File: config.mk
export PLATFORM = asap7
export DESIGN_NAME = if_id_buffer
export DESIGN_NICKNAME = d
export VERILOG_FILES = /design/src/rtl/all_pkgs.sv /design/src/rtl/ifid_entry_reg.sv /design/src/rtl/if_id_buffer.sv
export SDC_FILE = /design/constraint.sdc
export NUM_CORES = 1
export LEC_CHECK = 0
export ABC_CLOCK_PERIOD_IN_PS = 680
export BUFFER_PORTS_ARGS = -buffer_cell BUFx2_ASAP7_75t_R
export CORE_ASPECT_RATIO = 1.2
export CORE_MARGIN = 1
export CORE_UTILIZATION = 61
export CORNER = WC
export DETAILED_ROUTE_END_ITERATION = 6
export GPL_ROUTABILITY_DRIVEN = 0
export PLACE_DENSITY = 0.86
export SYNTH_ARGS = -nofsm -noshare
export SYNTH_HDL_FRONTEND = slang
export SYNTH_SLANG_ARGS = --single-unit
File: constraint.sdc
# times in ps, capacitances in fF
create_clock -name clk -period 680 [get_ports clk]
set_clock_uncertainty 20 [all_clocks]
set_input_delay 34 -clock clk [delete_from_list [all_inputs] [get_ports clk]]
set_output_delay 34 -clock clk [all_outputs]
set_load 1 [all_outputs]
File: src/rtl/all_pkgs.sv
`default_nettype none
// ============================================================================
// Package     : all_pkgs
// Description : Shared constants and types for the IF/ID pipeline buffer.
//               WIDTH      - default PC / instruction width
//               NOP_INSTR  - instruction shown to decode when nothing is held
//               ifid_state_e - occupancy state of the 2-entry buffer
// Revision    : 1.0 - initial release
// ============================================================================
package all_pkgs;

  localparam int          WIDTH     = 32;
  // addi x0, x0, 0 -- canonical RISC-V NOP
  localparam logic [31:0] NOP_INSTR = 32'h0000_0013;

  // Explicit 2-bit encoding; the value equals the number of held entries,
  // which lets occupancy be read straight off the state.
  typedef enum logic [1:0] {
    ST_EMPTY = 2'd0,
    ST_ONE   = 2'd1,
    ST_FULL  = 2'd2
  } ifid_state_e;

  // Entry count for a given state. The unused encoding reads as empty.
  function automatic logic [1:0] state_occupancy(input ifid_state_e s);
    logic [1:0] occ;
    case (s)
      ST_ONE:  occ = 2'd1;
      ST_FULL: occ = 2'd2;
      default: occ = 2'd0;
    endcase
    return occ;
  endfunction

endpackage : all_pkgs
`default_nettype wire

File: src/rtl/ifid_entry_reg.sv
`default_nettype none
// ============================================================================
// Module      : ifid_entry_reg
// Description : One {pc, instr} storage slot of the IF/ID buffer. Loads on
//               load_i, otherwise holds; cleared asynchronously to zero.
// Ports       : clk_i    - clock, rising edge
//               rst_ni   - asynchronous active-low clear
//               load_i   - capture pc_i / instr_i on this edge
//               pc_i     - PC to store
//               instr_i  - instruction word to store
//               pc_o     - stored PC
//               instr_o  - stored instruction word
// Revision    : 1.0 - initial release
// ============================================================================
module ifid_entry_reg #(
  parameter int WIDTH = all_pkgs::WIDTH
) (
  input  logic             clk_i,
  input  logic             rst_ni,
  input  logic             load_i,
  input  logic [WIDTH-1:0] pc_i,
  input  logic [WIDTH-1:0] instr_i,
  output logic [WIDTH-1:0] pc_o,
  output logic [WIDTH-1:0] instr_o
);

  logic [WIDTH-1:0] pc_q;
  logic [WIDTH-1:0] instr_q;

  // Data only moves on load_i, so an X on the fetch bus while nothing is
  // pushed never reaches the stored entry.
  always_ff @(posedge clk_i or negedge rst_ni) begin
    if (!rst_ni) begin
      pc_q    <= '0;
      instr_q <= '0;
    end else if (load_i) begin
      pc_q    <= pc_i;
      instr_q <= instr_i;
    end
  end

  assign pc_o    = pc_q;
  assign instr_o = instr_q;

endmodule : ifid_entry_reg
`default_nettype wire

File: src/rtl/if_id_buffer.sv
`default_nettype none
// ============================================================================
// Module      : if_id_buffer
// Description : 2-entry in-order skid FIFO between fetch and decode. Both
//               handshake outputs come from registered state only, so there
//               is no combinational path from decode back to fetch.
//               if_ready is inverted by the fetch stage to form its stall.
// Ports       : clk        - clock, rising edge
//               rst        - asynchronous active-low reset
//               flush      - discard all buffered entries
//               if_valid   - fetch presents a valid pc/instr pair
//               if_pc      - fetched PC
//               if_instr   - fetched instruction word
//               if_ready   - buffer accepts a push this cycle
//               id_valid   - head entry presented to decode
//               id_pc      - head PC (0 when empty)
//               id_instr   - head instruction (NOP_INSTR when empty)
//               id_ready   - decode consumes the head this cycle
//               occupancy  - number of held entries, 0..2
//               bubble_cnt - saturating count of decode-starved cycles
// Revision    : 1.0 - initial release
// ============================================================================
module if_id_buffer
  import all_pkgs::ifid_state_e;
  import all_pkgs::ST_EMPTY;
  import all_pkgs::ST_ONE;
  import all_pkgs::ST_FULL;
  import all_pkgs::state_occupancy;
#(
  parameter int WIDTH = all_pkgs::WIDTH,
  parameter int CNT_W = 16
) (
  input  logic             clk,
  input  logic             rst,
  input  logic             flush,
  input  logic             if_valid,
  input  logic [WIDTH-1:0] if_pc,
  input  logic [WIDTH-1:0] if_instr,
  output logic             if_ready,
  output logic             id_valid,
  output logic [WIDTH-1:0] id_pc,
  output logic [WIDTH-1:0] id_instr,
  input  logic             id_ready,
  output logic [1:0]       occupancy,
  output logic [CNT_W-1:0] bubble_cnt
);

  localparam logic [WIDTH-1:0] NOP_W = WIDTH'(all_pkgs::NOP_INSTR);

  ifid_state_e      state_q;
  ifid_state_e      state_d;

  logic             push;
  logic             pop;

  logic             head_load;
  logic             head_from_tail;
  logic             tail_load;

  logic [WIDTH-1:0] head_pc_d;
  logic [WIDTH-1:0] head_instr_d;
  logic [WIDTH-1:0] head_pc_q;
  logic [WIDTH-1:0] head_instr_q;
  logic [WIDTH-1:0] tail_pc_q;
  logic [WIDTH-1:0] tail_instr_q;

  logic [CNT_W-1:0] bubble_q;
  logic [CNT_W-1:0] bubble_d;

  // --------------------------------------------------------------------------
  // Handshake: purely a function of the registered state
  // --------------------------------------------------------------------------
  assign if_ready = (state_q != ST_FULL);
  assign id_valid = (state_q != ST_EMPTY);

  assign push = if_valid && if_ready;
  assign pop  = id_valid && id_ready;

  // --------------------------------------------------------------------------
  // Next-state and storage-control logic
  // --------------------------------------------------------------------------
  always_comb begin
    state_d        = state_q;
    head_load      = 1'b0;
    head_from_tail = 1'b0;
    tail_load      = 1'b0;

    if (flush) begin
      // Flush wins over any same-cycle push or pop; stale storage is left
      // in place and is masked at the outputs while EMPTY.
      state_d = ST_EMPTY;
    end else begin
      case (state_q)
        ST_EMPTY: begin
          if (push) begin
            head_load = 1'b1;
            state_d   = ST_ONE;
          end
        end

        ST_ONE: begin
          case ({push, pop})
            2'b10: begin
              tail_load = 1'b1;
              state_d   = ST_FULL;
            end
            2'b01: begin
              state_d = ST_EMPTY;
            end
            2'b11: begin
              // Head is consumed this edge, so the incoming entry goes
              // straight into the head slot and occupancy stays at one.
              head_load = 1'b1;
              state_d   = ST_ONE;
            end
            default: begin
              state_d = ST_ONE;
            end
          endcase
        end

        ST_FULL: begin
          // if_ready is low here, so no push can be in flight.
          if (pop) begin
            head_load      = 1'b1;
            head_from_tail = 1'b1;
            state_d        = ST_ONE;
          end
        end

        default: begin
          state_d = ST_EMPTY;
        end
      endcase
    end
  end

  assign head_pc_d    = head_from_tail ? tail_pc_q    : if_pc;
  assign head_instr_d = head_from_tail ? tail_instr_q : if_instr;

  always_ff @(posedge clk or negedge rst) begin
    if (!rst) begin
      state_q <= ST_EMPTY;
    end else begin
      state_q <= state_d;
    end
  end

  // --------------------------------------------------------------------------
  // Entry storage
  // --------------------------------------------------------------------------
  ifid_entry_reg #(
    .WIDTH (WIDTH)
  ) u_head (
    .clk_i   (clk),
    .rst_ni  (rst),
    .load_i  (head_load),
    .pc_i    (head_pc_d),
    .instr_i (head_instr_d),
    .pc_o    (head_pc_q),
    .instr_o (head_instr_q)
  );

  ifid_entry_reg #(
    .WIDTH (WIDTH)
  ) u_tail (
    .clk_i   (clk),
    .rst_ni  (rst),
    .load_i  (tail_load),
    .pc_i    (if_pc),
    .instr_i (if_instr),
    .pc_o    (tail_pc_q),
    .instr_o (tail_instr_q)
  );

  // --------------------------------------------------------------------------
  // Decode-side outputs: head storage, masked to a NOP while empty
  // --------------------------------------------------------------------------
  assign id_pc     = (state_q == ST_EMPTY) ? '0    : head_pc_q;
  assign id_instr  = (state_q == ST_EMPTY) ? NOP_W : head_instr_q;
  assign occupancy = state_occupancy(state_q);

  // --------------------------------------------------------------------------
  // Bubble counter: decode was ready but had nothing to take
  // --------------------------------------------------------------------------
  always_comb begin
    bubble_d = bubble_q;
    if (!flush && id_ready && !id_valid && (bubble_q != '1)) begin
      bubble_d = bubble_q + CNT_W'(1);
    end
  end

  always_ff @(posedge clk or negedge rst) begin
    if (!rst) begin
      bubble_q <= '0;
    end else begin
      bubble_q <= bubble_d;
    end
  end

  assign bubble_cnt = bubble_q;

endmodule : if_id_buffer
`default_nettype wire
==> results of run 1 <==
==> layout by cell type (no fill, tap or decap) <==
master,synthesis,routed
BUFx5,0,3
INVx4,1,2
OA211x2,64,64
BUFx10,0,20
AND3x1,3,3
AOI21x1,66,66
XNOR2x1,5,5
BUFx4,0,1
NAND2x1,67,67
AO21x1,67,67
OR5x1,1,1
OAI21x1,4,4
OA21x2,4,4
AO22x1,1,1
BUFx2,47,376
BUFx3,1,3
INVx3,0,1
DFFASRHQNx1,146,146
INVx1,22,22
AND2x4,1,1
BUFx6f,0,3
TIEHIx1,1,146
OR3x1,12,12
BUFx8,0,3
NOR2x1,131,131
XNOR2x2,5,5
OR4x1,8,8
AND2x2,7,7
==> layer usage <==
layer  vias up  global-route usage (%)  wire (um)
M7           -                       0          0
M6           0                       0          0
M5           0                   3.964         95
M4         117                   3.542        297
M3         714                   29.54       1341
M2        4538                   26.75        700
M1        3075                       -          -
==> kinds of logic after synthesis <==
| group | Yosys count | synth area share (%) |
|---|---|---|
| and+or+nand+nor | 230 | 19.50 |
| other | 1 | 0.04196 |
| DFF | 146 | 53.09 |
| buffers and inverters | 72 | 4.629 |
| AOI/OAI and AO/OA | 206 | 21.13 |
| xor gates and xnor gates | 10 | 1.608 |
==> synthesized netlist by cell type <==
library cell,count,area share (%)
BUFx12f,1,0.25
XNOR2x2,5,0.77
AND3x1,3,0.25
OR4x1,8,0.78
BUFx2,47,3.3
INVx1,22,0.92
OR3x1,12,1.0
OA211x2,64,7.2
XNOR2x1,5,0.84
AND2x4,1,0.14
AO21x1,67,5.6
AOI21x1,66,7.4
AND2x2,7,0.59
NAND2x1,67,5.6
OAI21x1,4,0.45
DFFASRHQNx1,146,53
BUFx3,1,0.084
TIEHIx1,1,0.042
AO22x1,1,0.13
OA21x2,4,0.39
OR5x1,1,0.11
INVx4,1,0.084
NOR2x1,131,11
==> worst max-delay path by stage <==
| stage | start | end | slack, ps | cells past startpoint |
|---|---|---|---|---|
| final | state_q[0] | id_pc[11] | 34 | 4 |
| after global routing | state_q[0] | id_pc[13] | 16 | 4 |
| after floorplan | bubble_cnt[1] | bubble_cnt[2] | 223 | 5 |
| after detailed placement | state_q[1] | u_head.pc_o[21] | 168 | 6 |
| after CTS | state_q[0] | id_pc[7] | 46 | 4 |
| after global placement | state_q[0] | bubble_cnt[14] | 182 | 6 |
==> cell type report <==
type	count	area [um2]	share of cell area, %
inverters	23	1.050	0.7332
multi-input cells	446	44.03	30.75
repair buffers	381	28.27	19.75
flip-flops and latches	146	55.35	38.66
clock inverters	2	0.1604	0.1120
tie cells	146	6.386	4.460
well taps	104	3.033	2.118
clock buffers	28	4.899	3.422
==> state kept, by name (all words and copies together) (netlist names) <==
signal and flops:
u_head.pc_o 32, bubble_cnt 16, u_head.instr_o 32, u_tail.pc_o 32, state_q 2, u_tail.instr_o 32
==> where the power goes <==
group / internal, mW / switching [mW]
Sequential: 0.246 / 0.0397
Combinational: 0.102 / 0.0755
Clock: 0.114 / 0.0717
==> stage by stage <==
step	cells	setup WS, ps
finish	1276	34.03
global route	1276	16.42
CTS	1267	45.52
detailed placement	1026	167.8
global placement	1026	182.5
floorplan	810	223.2
==> worst max-delay path: cells and delay by family (launching register included) <==
| family | cells | cell delay [ps] |
|---|---|---|
| buffers and inverters | 2 | 187 |
| flip-flops | 1 | 116 |
| AND/OR/NAND/NOR | 2 | 142 |
==> impl_metrics.env, run 1 <==
export IMPL_clkTransAtPathRegs_ps=22
export IMPL_startpoint_type="flop"
export IMPL_syn_cell_area_um2=104.2
export IMPL_cts_max_path_buffers=2
export IMPL_cts_buffers_inserted=17
export IMPL_dp_hpwl_um=1470
export IMPL_num_vias=8444
export IMPL_layout_drive_gt1_share_pct=42.06
export IMPL_critPathMaxFanout=42
export IMPL_slew_headroom_pct=16.07
export IMPL_worstMarginPinSlew_ps=268.6
export IMPL_hold_ws_ps=3.881
export IMPL_total_power_mw=0.6511
export IMPL_cts_setup_buffers=0
export IMPL_syn_inst=665
export IMPL_h_tree_depth=4
export IMPL_ios=153
export IMPL_grt_pass1_vias=8110
export IMPL_grt_first_pass_wirelength_um=3881
export IMPL_fillCellCount=625
export IMPL_cp_end_kind="primary output"
export IMPL_fin_nets=1230
export IMPL_cellPowerDensity_nw_per_um2=4548
export IMPL_worstPathCellList="AND2x4, BUFx3, NOR2x1, BUFx2"
export IMPL_min_delay_start="if_instr[6]"
export IMPL_cts_tree="done"
export IMPL_port_buffers=152
export IMPL_drc=0
export IMPL_slowest_delay_ps=142
export IMPL_reg2reg_depth=5
export IMPL_slew_viol_final=0
export IMPL_coreArea_um2=166.8
export IMPL_insertion_delay_ps=122
export IMPL_cts_sinks=146
export IMPL_grt_ovfl_total=0
export IMPL_min_to="u_tail.instr_o[6]"
export IMPL_max_cap_violations=0
export IMPL_critPathSlowestCell="BUFx3"
export IMPL_place_area_um2=122.0
export IMPL_firstDrtPassIters=4
export IMPL_dieHeight_um=16.32
export IMPL_hold_viol_final=0
export IMPL_start_util_pct=62.50
export IMPL_ys_seq_area_share_pct=53.09
export IMPL_wirelength_um=2434
export IMPL_fp_dieW_um=13.93
export IMPL_total_leakage_power_nw=1388
export IMPL_setup_viol=0
export IMPL_hp_class="in2reg"
export IMPL_synthDistinctLibCells=23
export IMPL_viasPerCell=6.618
export IMPL_area_growth_pct=37.34
export IMPL_placementRows=52
export IMPL_tns_ps=0
export IMPL_fin_crit_ps=646.0
export IMPL_max_freq_mhz=1548
export IMPL_num_antenna_cells=0
export IMPL_avgSynthCellArea_um2=0.1568
export IMPL_synth_seq_cells=146
export IMPL_postLayoutCoreUtil_pct=85.84
export IMPL_fp_dieArea_um2=227.4
export IMPL_r2r_start="state_q[0]"
export IMPL_cts_root_buf="BUFx4"
export IMPL_cp_data_required_time_ps=626
export IMPL_critical_path_class="reg2out"
export IMPL_antenna_left=0
export IMPL_yosys_warnings=1
export IMPL_holdBufCountCts=211
export IMPL_r2r_end="u_head.pc_o[28]"
export IMPL_worstHoldPathCells=5
export IMPL_design_area_um2=143.2
export IMPL_initialDrtViolationCount=327
export IMPL_wl_per_cell_um=1.908
export IMPL_grt_max_degree=93
export IMPL_fin_crit_sh_pct=95.00
export IMPL_grtUsageTotal_pct=13.12
export IMPL_status="finished, final reports clean"
export IMPL_vdd_drop_max_uv=1849
export IMPL_r2r_setup_slack_ps=148
export IMPL_rsz0062_at_grt="no"
export IMPL_crit_arrival_ps=592
Note: power is estimated with default switching activity, not from simulation.
==> inputs of run 2 (changes only) <==
--- a/config.mk
+++ b/config.mk
@@ -13,7 +13,9 @@
 export CORNER = WC
 export DETAILED_ROUTE_END_ITERATION = 6
 export GPL_ROUTABILITY_DRIVEN = 0
+export MAX_ROUTING_LAYER = M5
 export PLACE_DENSITY = 0.86
+export SLEW_MARGIN = 15
 export SYNTH_ARGS = -nofsm -noshare
 export SYNTH_HDL_FRONTEND = slang
 export SYNTH_SLANG_ARGS = --single-unit
==> run 2 against run 1 <==
  * Die area unchanged
  * Critical endpoint is now id_pc[13]
  * Non-clock buffer count is 17 higher
  * Largest cell class unchanged
  * Highest routed layer unchanged
  * Critical path depth unchanged
==> impl_metrics.env, run 2 (synthesis gave the netlist of run 1 again) <==
export IMPL_status="finished, final reports clean"
export IMPL_rsz0062_at_grt="no"
export IMPL_dp_slack_ps=168.9
export IMPL_initialDrtViolationCount=257
export IMPL_worstMarginPinSlew_ps=275.8
export IMPL_max_cap_violations=0
export IMPL_clkTransAtPathRegs_ps=23
export IMPL_num_vias=8543
export IMPL_wl_m3_um=1343
export IMPL_swShare_pct=28.99
export IMPL_pwr_share_clk_pct=29.3
export IMPL_slew_headroom_pct=13.82
export IMPL_hp_class="in2async"
export IMPL_viasPerCell=6.597
export IMPL_wl_m4_um=283
export IMPL_grt_max_degree=93
export IMPL_grt_first_pass_wirelength_um=3901
export IMPL_comb_power_share_pct=27.4
export IMPL_fp_dieArea_um2=227.4
export IMPL_dieHeight_um=16.32
export IMPL_setup_viol=0
export IMPL_fin_crit_sh_pct=94.29
export IMPL_setup_ws_ps=38.85
export IMPL_h_tree_depth=4
export IMPL_cts_sinks=146
export IMPL_grt_ovfl_total=0
export IMPL_cts_root_buf="BUFx4"
export IMPL_cp_end_kind="primary output"
export IMPL_worstPathCellList="AND2x4, BUFx3, NOR2x1, BUFx2"
export IMPL_routedLengthm2_um=762
export IMPL_fillCellCount=594
export IMPL_grtUsageTotal_pct=17.26
export IMPL_p_sw_mw=0.1917
export IMPL_dp_hpwl_um=1461
export IMPL_slew_viol_final=0
export IMPL_startpoint_type="flop"
export IMPL_critPathSlowestCell="BUFx3"
export IMPL_cellPowerDensity_nw_per_um2=4567
export IMPL_wl_per_cell_um=1.933
export IMPL_wirelength_um=2503
export IMPL_firstDrtPassIters=4
export IMPL_p_int_mw=0.4680
export IMPL_max_freq_mhz=1560
export IMPL_vdd_drop_max_uv=1823
export IMPL_critPathMaxFanout=42
export IMPL_cts_buffers_inserted=17
export IMPL_cts_tree="done"
export IMPL_slowest_delay_ps=145
export IMPL_ios=153
export IMPL_total_leakage_power_nw=1411
export IMPL_layout_common_cells="389 x BUFx2, 146 x DFFASRHQNx1, 146 x TIEHIx1"
export IMPL_area_growth_pct=38.85
export IMPL_fin_crit_ps=641.2
export IMPL_placementRows=52
export IMPL_crit_arrival_ps=587
export IMPL_hold_viol_final=0
export IMPL_num_antenna_cells=0
export IMPL_coreArea_um2=166.8
export IMPL_cts_setup_buffers=0
export IMPL_antenna_left=0
export IMPL_cts_max_path_buffers=2
export IMPL_seqPwrFrac_pct=43.3
export IMPL_drc=0
export IMPL_port_buffers=152
export IMPL_grt_pass1_vias=8045
export IMPL_critical_path_class="reg2out"
export IMPL_start_util_pct=62.50
export IMPL_layout_commonest_cell="BUFx2"
export IMPL_cp_data_required_time_ps=626
export IMPL_holdBufCountCts=212
export IMPL_fp_dieW_um=13.93
export IMPL_insertion_delay_ps=123
export IMPL_layout_drive_gt1_share_pct=42.99
export IMPL_fin_nets=1247
export IMPL_tns_ps=0
[run 2: cell types whose count changed in the layout (fill, tap and decap cells not counted), sizes merged]
cell and change:
BUF +15, INV +4
[run 2: path summary, 6_finish.rpt]
path,startpoint,end,slack (ps),depth (start not counted)
setup / recovery,state_q[0],id_pc[13],39,4
hold / removal,rst,bubble_cnt[8],5,5
setup reg to reg,state_q[0],u_head.pc_o[28],139,5
hold reg to reg,u_head.pc_o[16],u_head.pc_o[16],68,1
max in group asynchronous,rst,u_head.pc_o[27],546,5
min in group clk,if_pc[17],u_tail.pc_o[17],5,5
[run 2: power groups by stage]
| stage | clock network [mW] | registers, mW | logic [mW] |
|---|---|---|---|
| 3_3_place_gp | 0 | 0.286 | 0.133 |
| 5_1_grt | 0.201 | 0.289 | 0.189 |
| 3_5_place_dp | 0 | 0.288 | 0.136 |
| 2_1_floorplan | 0 | 0.282 | 0.100 |
| 4_1_cts | 0.194 | 0.285 | 0.175 |
| 6_report | 0.194 | 0.286 | 0.181 |
[run 2: critical path, delay by kind of cell, from the launching register on]
kind | cells | cell delay, ps
buf+inv | 2 | 191
flops | 1 | 116
simple gates | 2 | 143
[run 2: layer usage]
| layer | GRT usage [%] | part of all wire, % |
|---|---|---|
| M7 | - | 0 |
| M2 | 27.62 | 30 |
| M6 | - | 0 |
| M3 | 28.79 | 54 |
| M5 | 4.311 | 4.5 |
| M4 | 3.821 | 11 |
[run 2: cell type report]
class | count | area (um2) | area share, %
Sequential cell | 146 | 55.35 | 38.24
Multi-Input combinational cell | 446 | 44.03 | 30.42
Timing Repair Buffer | 398 | 29.51 | 20.39
Tie cell | 146 | 6.386 | 4.412
Clock buffer | 26 | 4.928 | 3.405
Tap cell | 104 | 3.033 | 2.095
Inverter | 23 | 1.050 | 0.7252
Clock inverter | 6 | 0.4666 | 0.3223
[run 2: stage by stage]
step,hold WS [ps],instance area (um2),util [%],std cells,power [mW]
after global routing,-1.228,144.8,86.78,1295,0.6787
after detailed placement,53.90,122.0,73.13,1026,0.4241
final,4.574,144.8,86.78,1295,0.6611
after global placement,53.67,122.0,73.13,1026,0.4190
after floorplan,-14.25,110.6,-,810,0.3824
after CTS,-10.24,142.9,85.69,1270,0.6539
==> inputs of run 3 (changes only) <==
--- a/config.mk
+++ b/config.mk
@@ -7,14 +7,14 @@
 export LEC_CHECK = 0
 export ABC_CLOCK_PERIOD_IN_PS = 680
 export BUFFER_PORTS_ARGS = -buffer_cell BUFx2_ASAP7_75t_R
+export CAP_MARGIN = 15
 export CORE_ASPECT_RATIO = 1.2
 export CORE_MARGIN = 1
 export CORE_UTILIZATION = 61
 export CORNER = WC
 export DETAILED_ROUTE_END_ITERATION = 6
 export GPL_ROUTABILITY_DRIVEN = 0
-export MAX_ROUTING_LAYER = M5
-export PLACE_DENSITY = 0.86
+export PLACE_DENSITY = 0.89
 export SLEW_MARGIN = 15
 export SYNTH_ARGS = -nofsm -noshare
 export SYNTH_HDL_FRONTEND = slang
==> run 3 against run 2 <==
  * Clock power is essentially flat
  * Total power shrank 0.37%
  * Sequential power is essentially flat
  * First-iteration DRC count shrank 11%
  * Maximum frequency grew 2.4%
  * Via count shrank 0.48%
  * Wire length shrank 4.0%
  * Cell area shrank 0.36%
  * Non-clock buffer count shrank 7
  * Worst setup slack gained 15 ps
  * Flip-flop and latch count is the same
  * Critical endpoint is now id_pc[7]
  * Largest cell class unchanged
==> impl_metrics.env, run 3 (synthesis gave the netlist of run 1 again) <==
export IMPL_setup_viol=0
export IMPL_status="finished, final reports clean"
export IMPL_hp_class="in2reg"
export IMPL_cts_setup_buffers=0
export IMPL_dp_hpwl_um=1404
export IMPL_max_freq_mhz=1597
export IMPL_slew_viol_final=0
export IMPL_total_leakage_power_nw=1404
export IMPL_cts_tree="done"
export IMPL_placementRows=52
export IMPL_num_antenna_cells=0
export IMPL_cp_data_required_time_ps=626
export IMPL_h_tree_depth=4
export IMPL_area_growth_pct=38.35
export IMPL_insertion_delay_ps=124
export IMPL_critical_path_class="reg2out"
export IMPL_grtUsageTotal_pct=12.89
export IMPL_postLayoutCoreUtil_pct=86.47
export IMPL_num_vias=8502
export IMPL_fp_dieW_um=13.93
export IMPL_dieHeight_um=16.32
export IMPL_holdBufCountCts=212
export IMPL_grt_ovfl_total=0
export IMPL_max_cap_violations=0
export IMPL_grt_max_degree=79
export IMPL_fillCellCount=614
export IMPL_drc=0
export IMPL_cts_max_path_buffers=2
export IMPL_pwr_share_clk_pct=29.4
export IMPL_cellPowerDensity_nw_per_um2=4567
export IMPL_wirelength_um=2402
export IMPL_firstDrtPassIters=4
export IMPL_seqPwrFrac_pct=43.3
export IMPL_worstPathCellList="AND2x4, BUFx3, NOR2x1, BUFx2"
export IMPL_hold_viol_final=0
export IMPL_worstMarginPinSlew_ps=247.7
export IMPL_ios=153
export IMPL_cts_sinks=146
export IMPL_coreArea_um2=166.8
export IMPL_tns_ps=0
export IMPL_startpoint_type="flop"
export IMPL_multiInputGateArea_um2=44.03
export IMPL_port_buffers=152
export IMPL_initialDrtViolationCount=229
export IMPL_slowest_delay_ps=135
export IMPL_wl_per_cell_um=1.866
export IMPL_fin_crit_sh_pct=92.07
export IMPL_fin_cells=1287
export IMPL_regArea_um2=55.35
export IMPL_comb_power_share_pct=27.3
export IMPL_critPathMaxFanout=35
export IMPL_vdd_drop_max_uv=2283
export IMPL_slew_headroom_pct=22.60
export IMPL_hold_ws_ps=4.909
export IMPL_fin_crit_ps=626.1
export IMPL_swShare_pct=28.86
export IMPL_cp_end_kind="primary output"
export IMPL_crit_arrival_ps=572
export IMPL_fin_nets=1240
export IMPL_p_sw_mw=0.1901
export IMPL_grt_first_pass_wirelength_um=3828
export IMPL_rsz0062_at_grt="no"
export IMPL_layout_common_cells="381 x BUFx2, 146 x DFFASRHQNx1, 146 x TIEHIx1"
export IMPL_clkTransAtPathRegs_ps=22
export IMPL_layout_commonest_cell="BUFx2"
export IMPL_cts_buffers_inserted=17
export IMPL_start_util_pct=62.50
export IMPL_cts_root_buf="BUFx4"
export IMPL_viasPerCell=6.606
export IMPL_grt_pass1_vias=7891
export IMPL_fp_dieArea_um2=227.4
export IMPL_layout_drive_gt1_share_pct=42.60
export IMPL_numPlacedInstances=1026
export IMPL_p_int_mw=0.4672
export IMPL_critPathSlowestCell="BUFx3"
export IMPL_antenna_left=0
## run 3: cell types whose count changed in the layout (fill, tap and decap cells not counted), sizes merged
| cell | change |
|---|---|
| BUF | -8 |
## run 3: power groups by stage
| stage | combinational (mW) | sequential (mW) | clock [mW] |
|---|---|---|---|
| 6_report | 0.180 | 0.285 | 0.194 |
| 5_1_grt | 0.188 | 0.288 | 0.200 |
| 4_1_cts | 0.174 | 0.284 | 0.194 |
| 3_5_place_dp | 0.135 | 0.288 | 0 |
| 3_3_place_gp | 0.133 | 0.286 | 0 |
| 2_1_floorplan | 0.100 | 0.282 | 0 |
## run 3: layer usage
metal | vias to the layer above | share of wire (%) | track usage, % | wire length [um]
M1 | 3097 | - | - | -
M2 | 4526 | 30 | 27.38 | 714
M3 | 767 | 53 | 27.44 | 1284
M4 | 112 | 12 | 3.839 | 299
M5 | 0 | 4.4 | 4.512 | 105
M6 | 0 | 0 | 0 | 0
M7 | - | 0 | 0 | 0
## run 3: worst paths after layout
check                                   from                end  slack, ps  cells after the start
setup / recovery                  state_q[0]           id_pc[7]         54                      4
hold / removal                   if_instr[3]  u_tail.instr_o[3]          5                      5
setup reg to reg                  state_q[0]     bubble_cnt[14]        151                      6
hold reg to reg            u_head.instr_o[3]  u_head.instr_o[3]         67                      1
max in group asynchronous                rst  u_tail.instr_o[2]        541                      6
min in group asynchronous                rst      bubble_cnt[9]         15                      6
## run 3: area by class of cell
class                   instances  share of cell area, %
flip-flops and latches        146                  38.37
multi-input cells             446                  30.53
repair buffers                391                  20.13
tie cells                     146                  4.428
clock buffers                  25                  3.387
well taps                     104                  2.103
inverters                      23                 0.7279
clock inverters                 6                 0.3235
## run 3: metrics by stage
stage,cell area [um2],power (mW),setup WS [ps]
3_3_place_gp,122.0,0.4192,162.7
4_1_cts,142.9,0.6524,56.00
6_report,144.2,0.6587,53.94
3_5_place_dp,122.0,0.4230,154.7
5_1_grt,144.2,0.6769,32.45
2_1_floorplan,110.6,0.3824,223.2
## run 3: critical path: cells and delay by family (launching register included)
family                 cells  cell delay, ps
and+or+nand+nor            2             150
DFF                        1             117
buffers and inverters      2             179
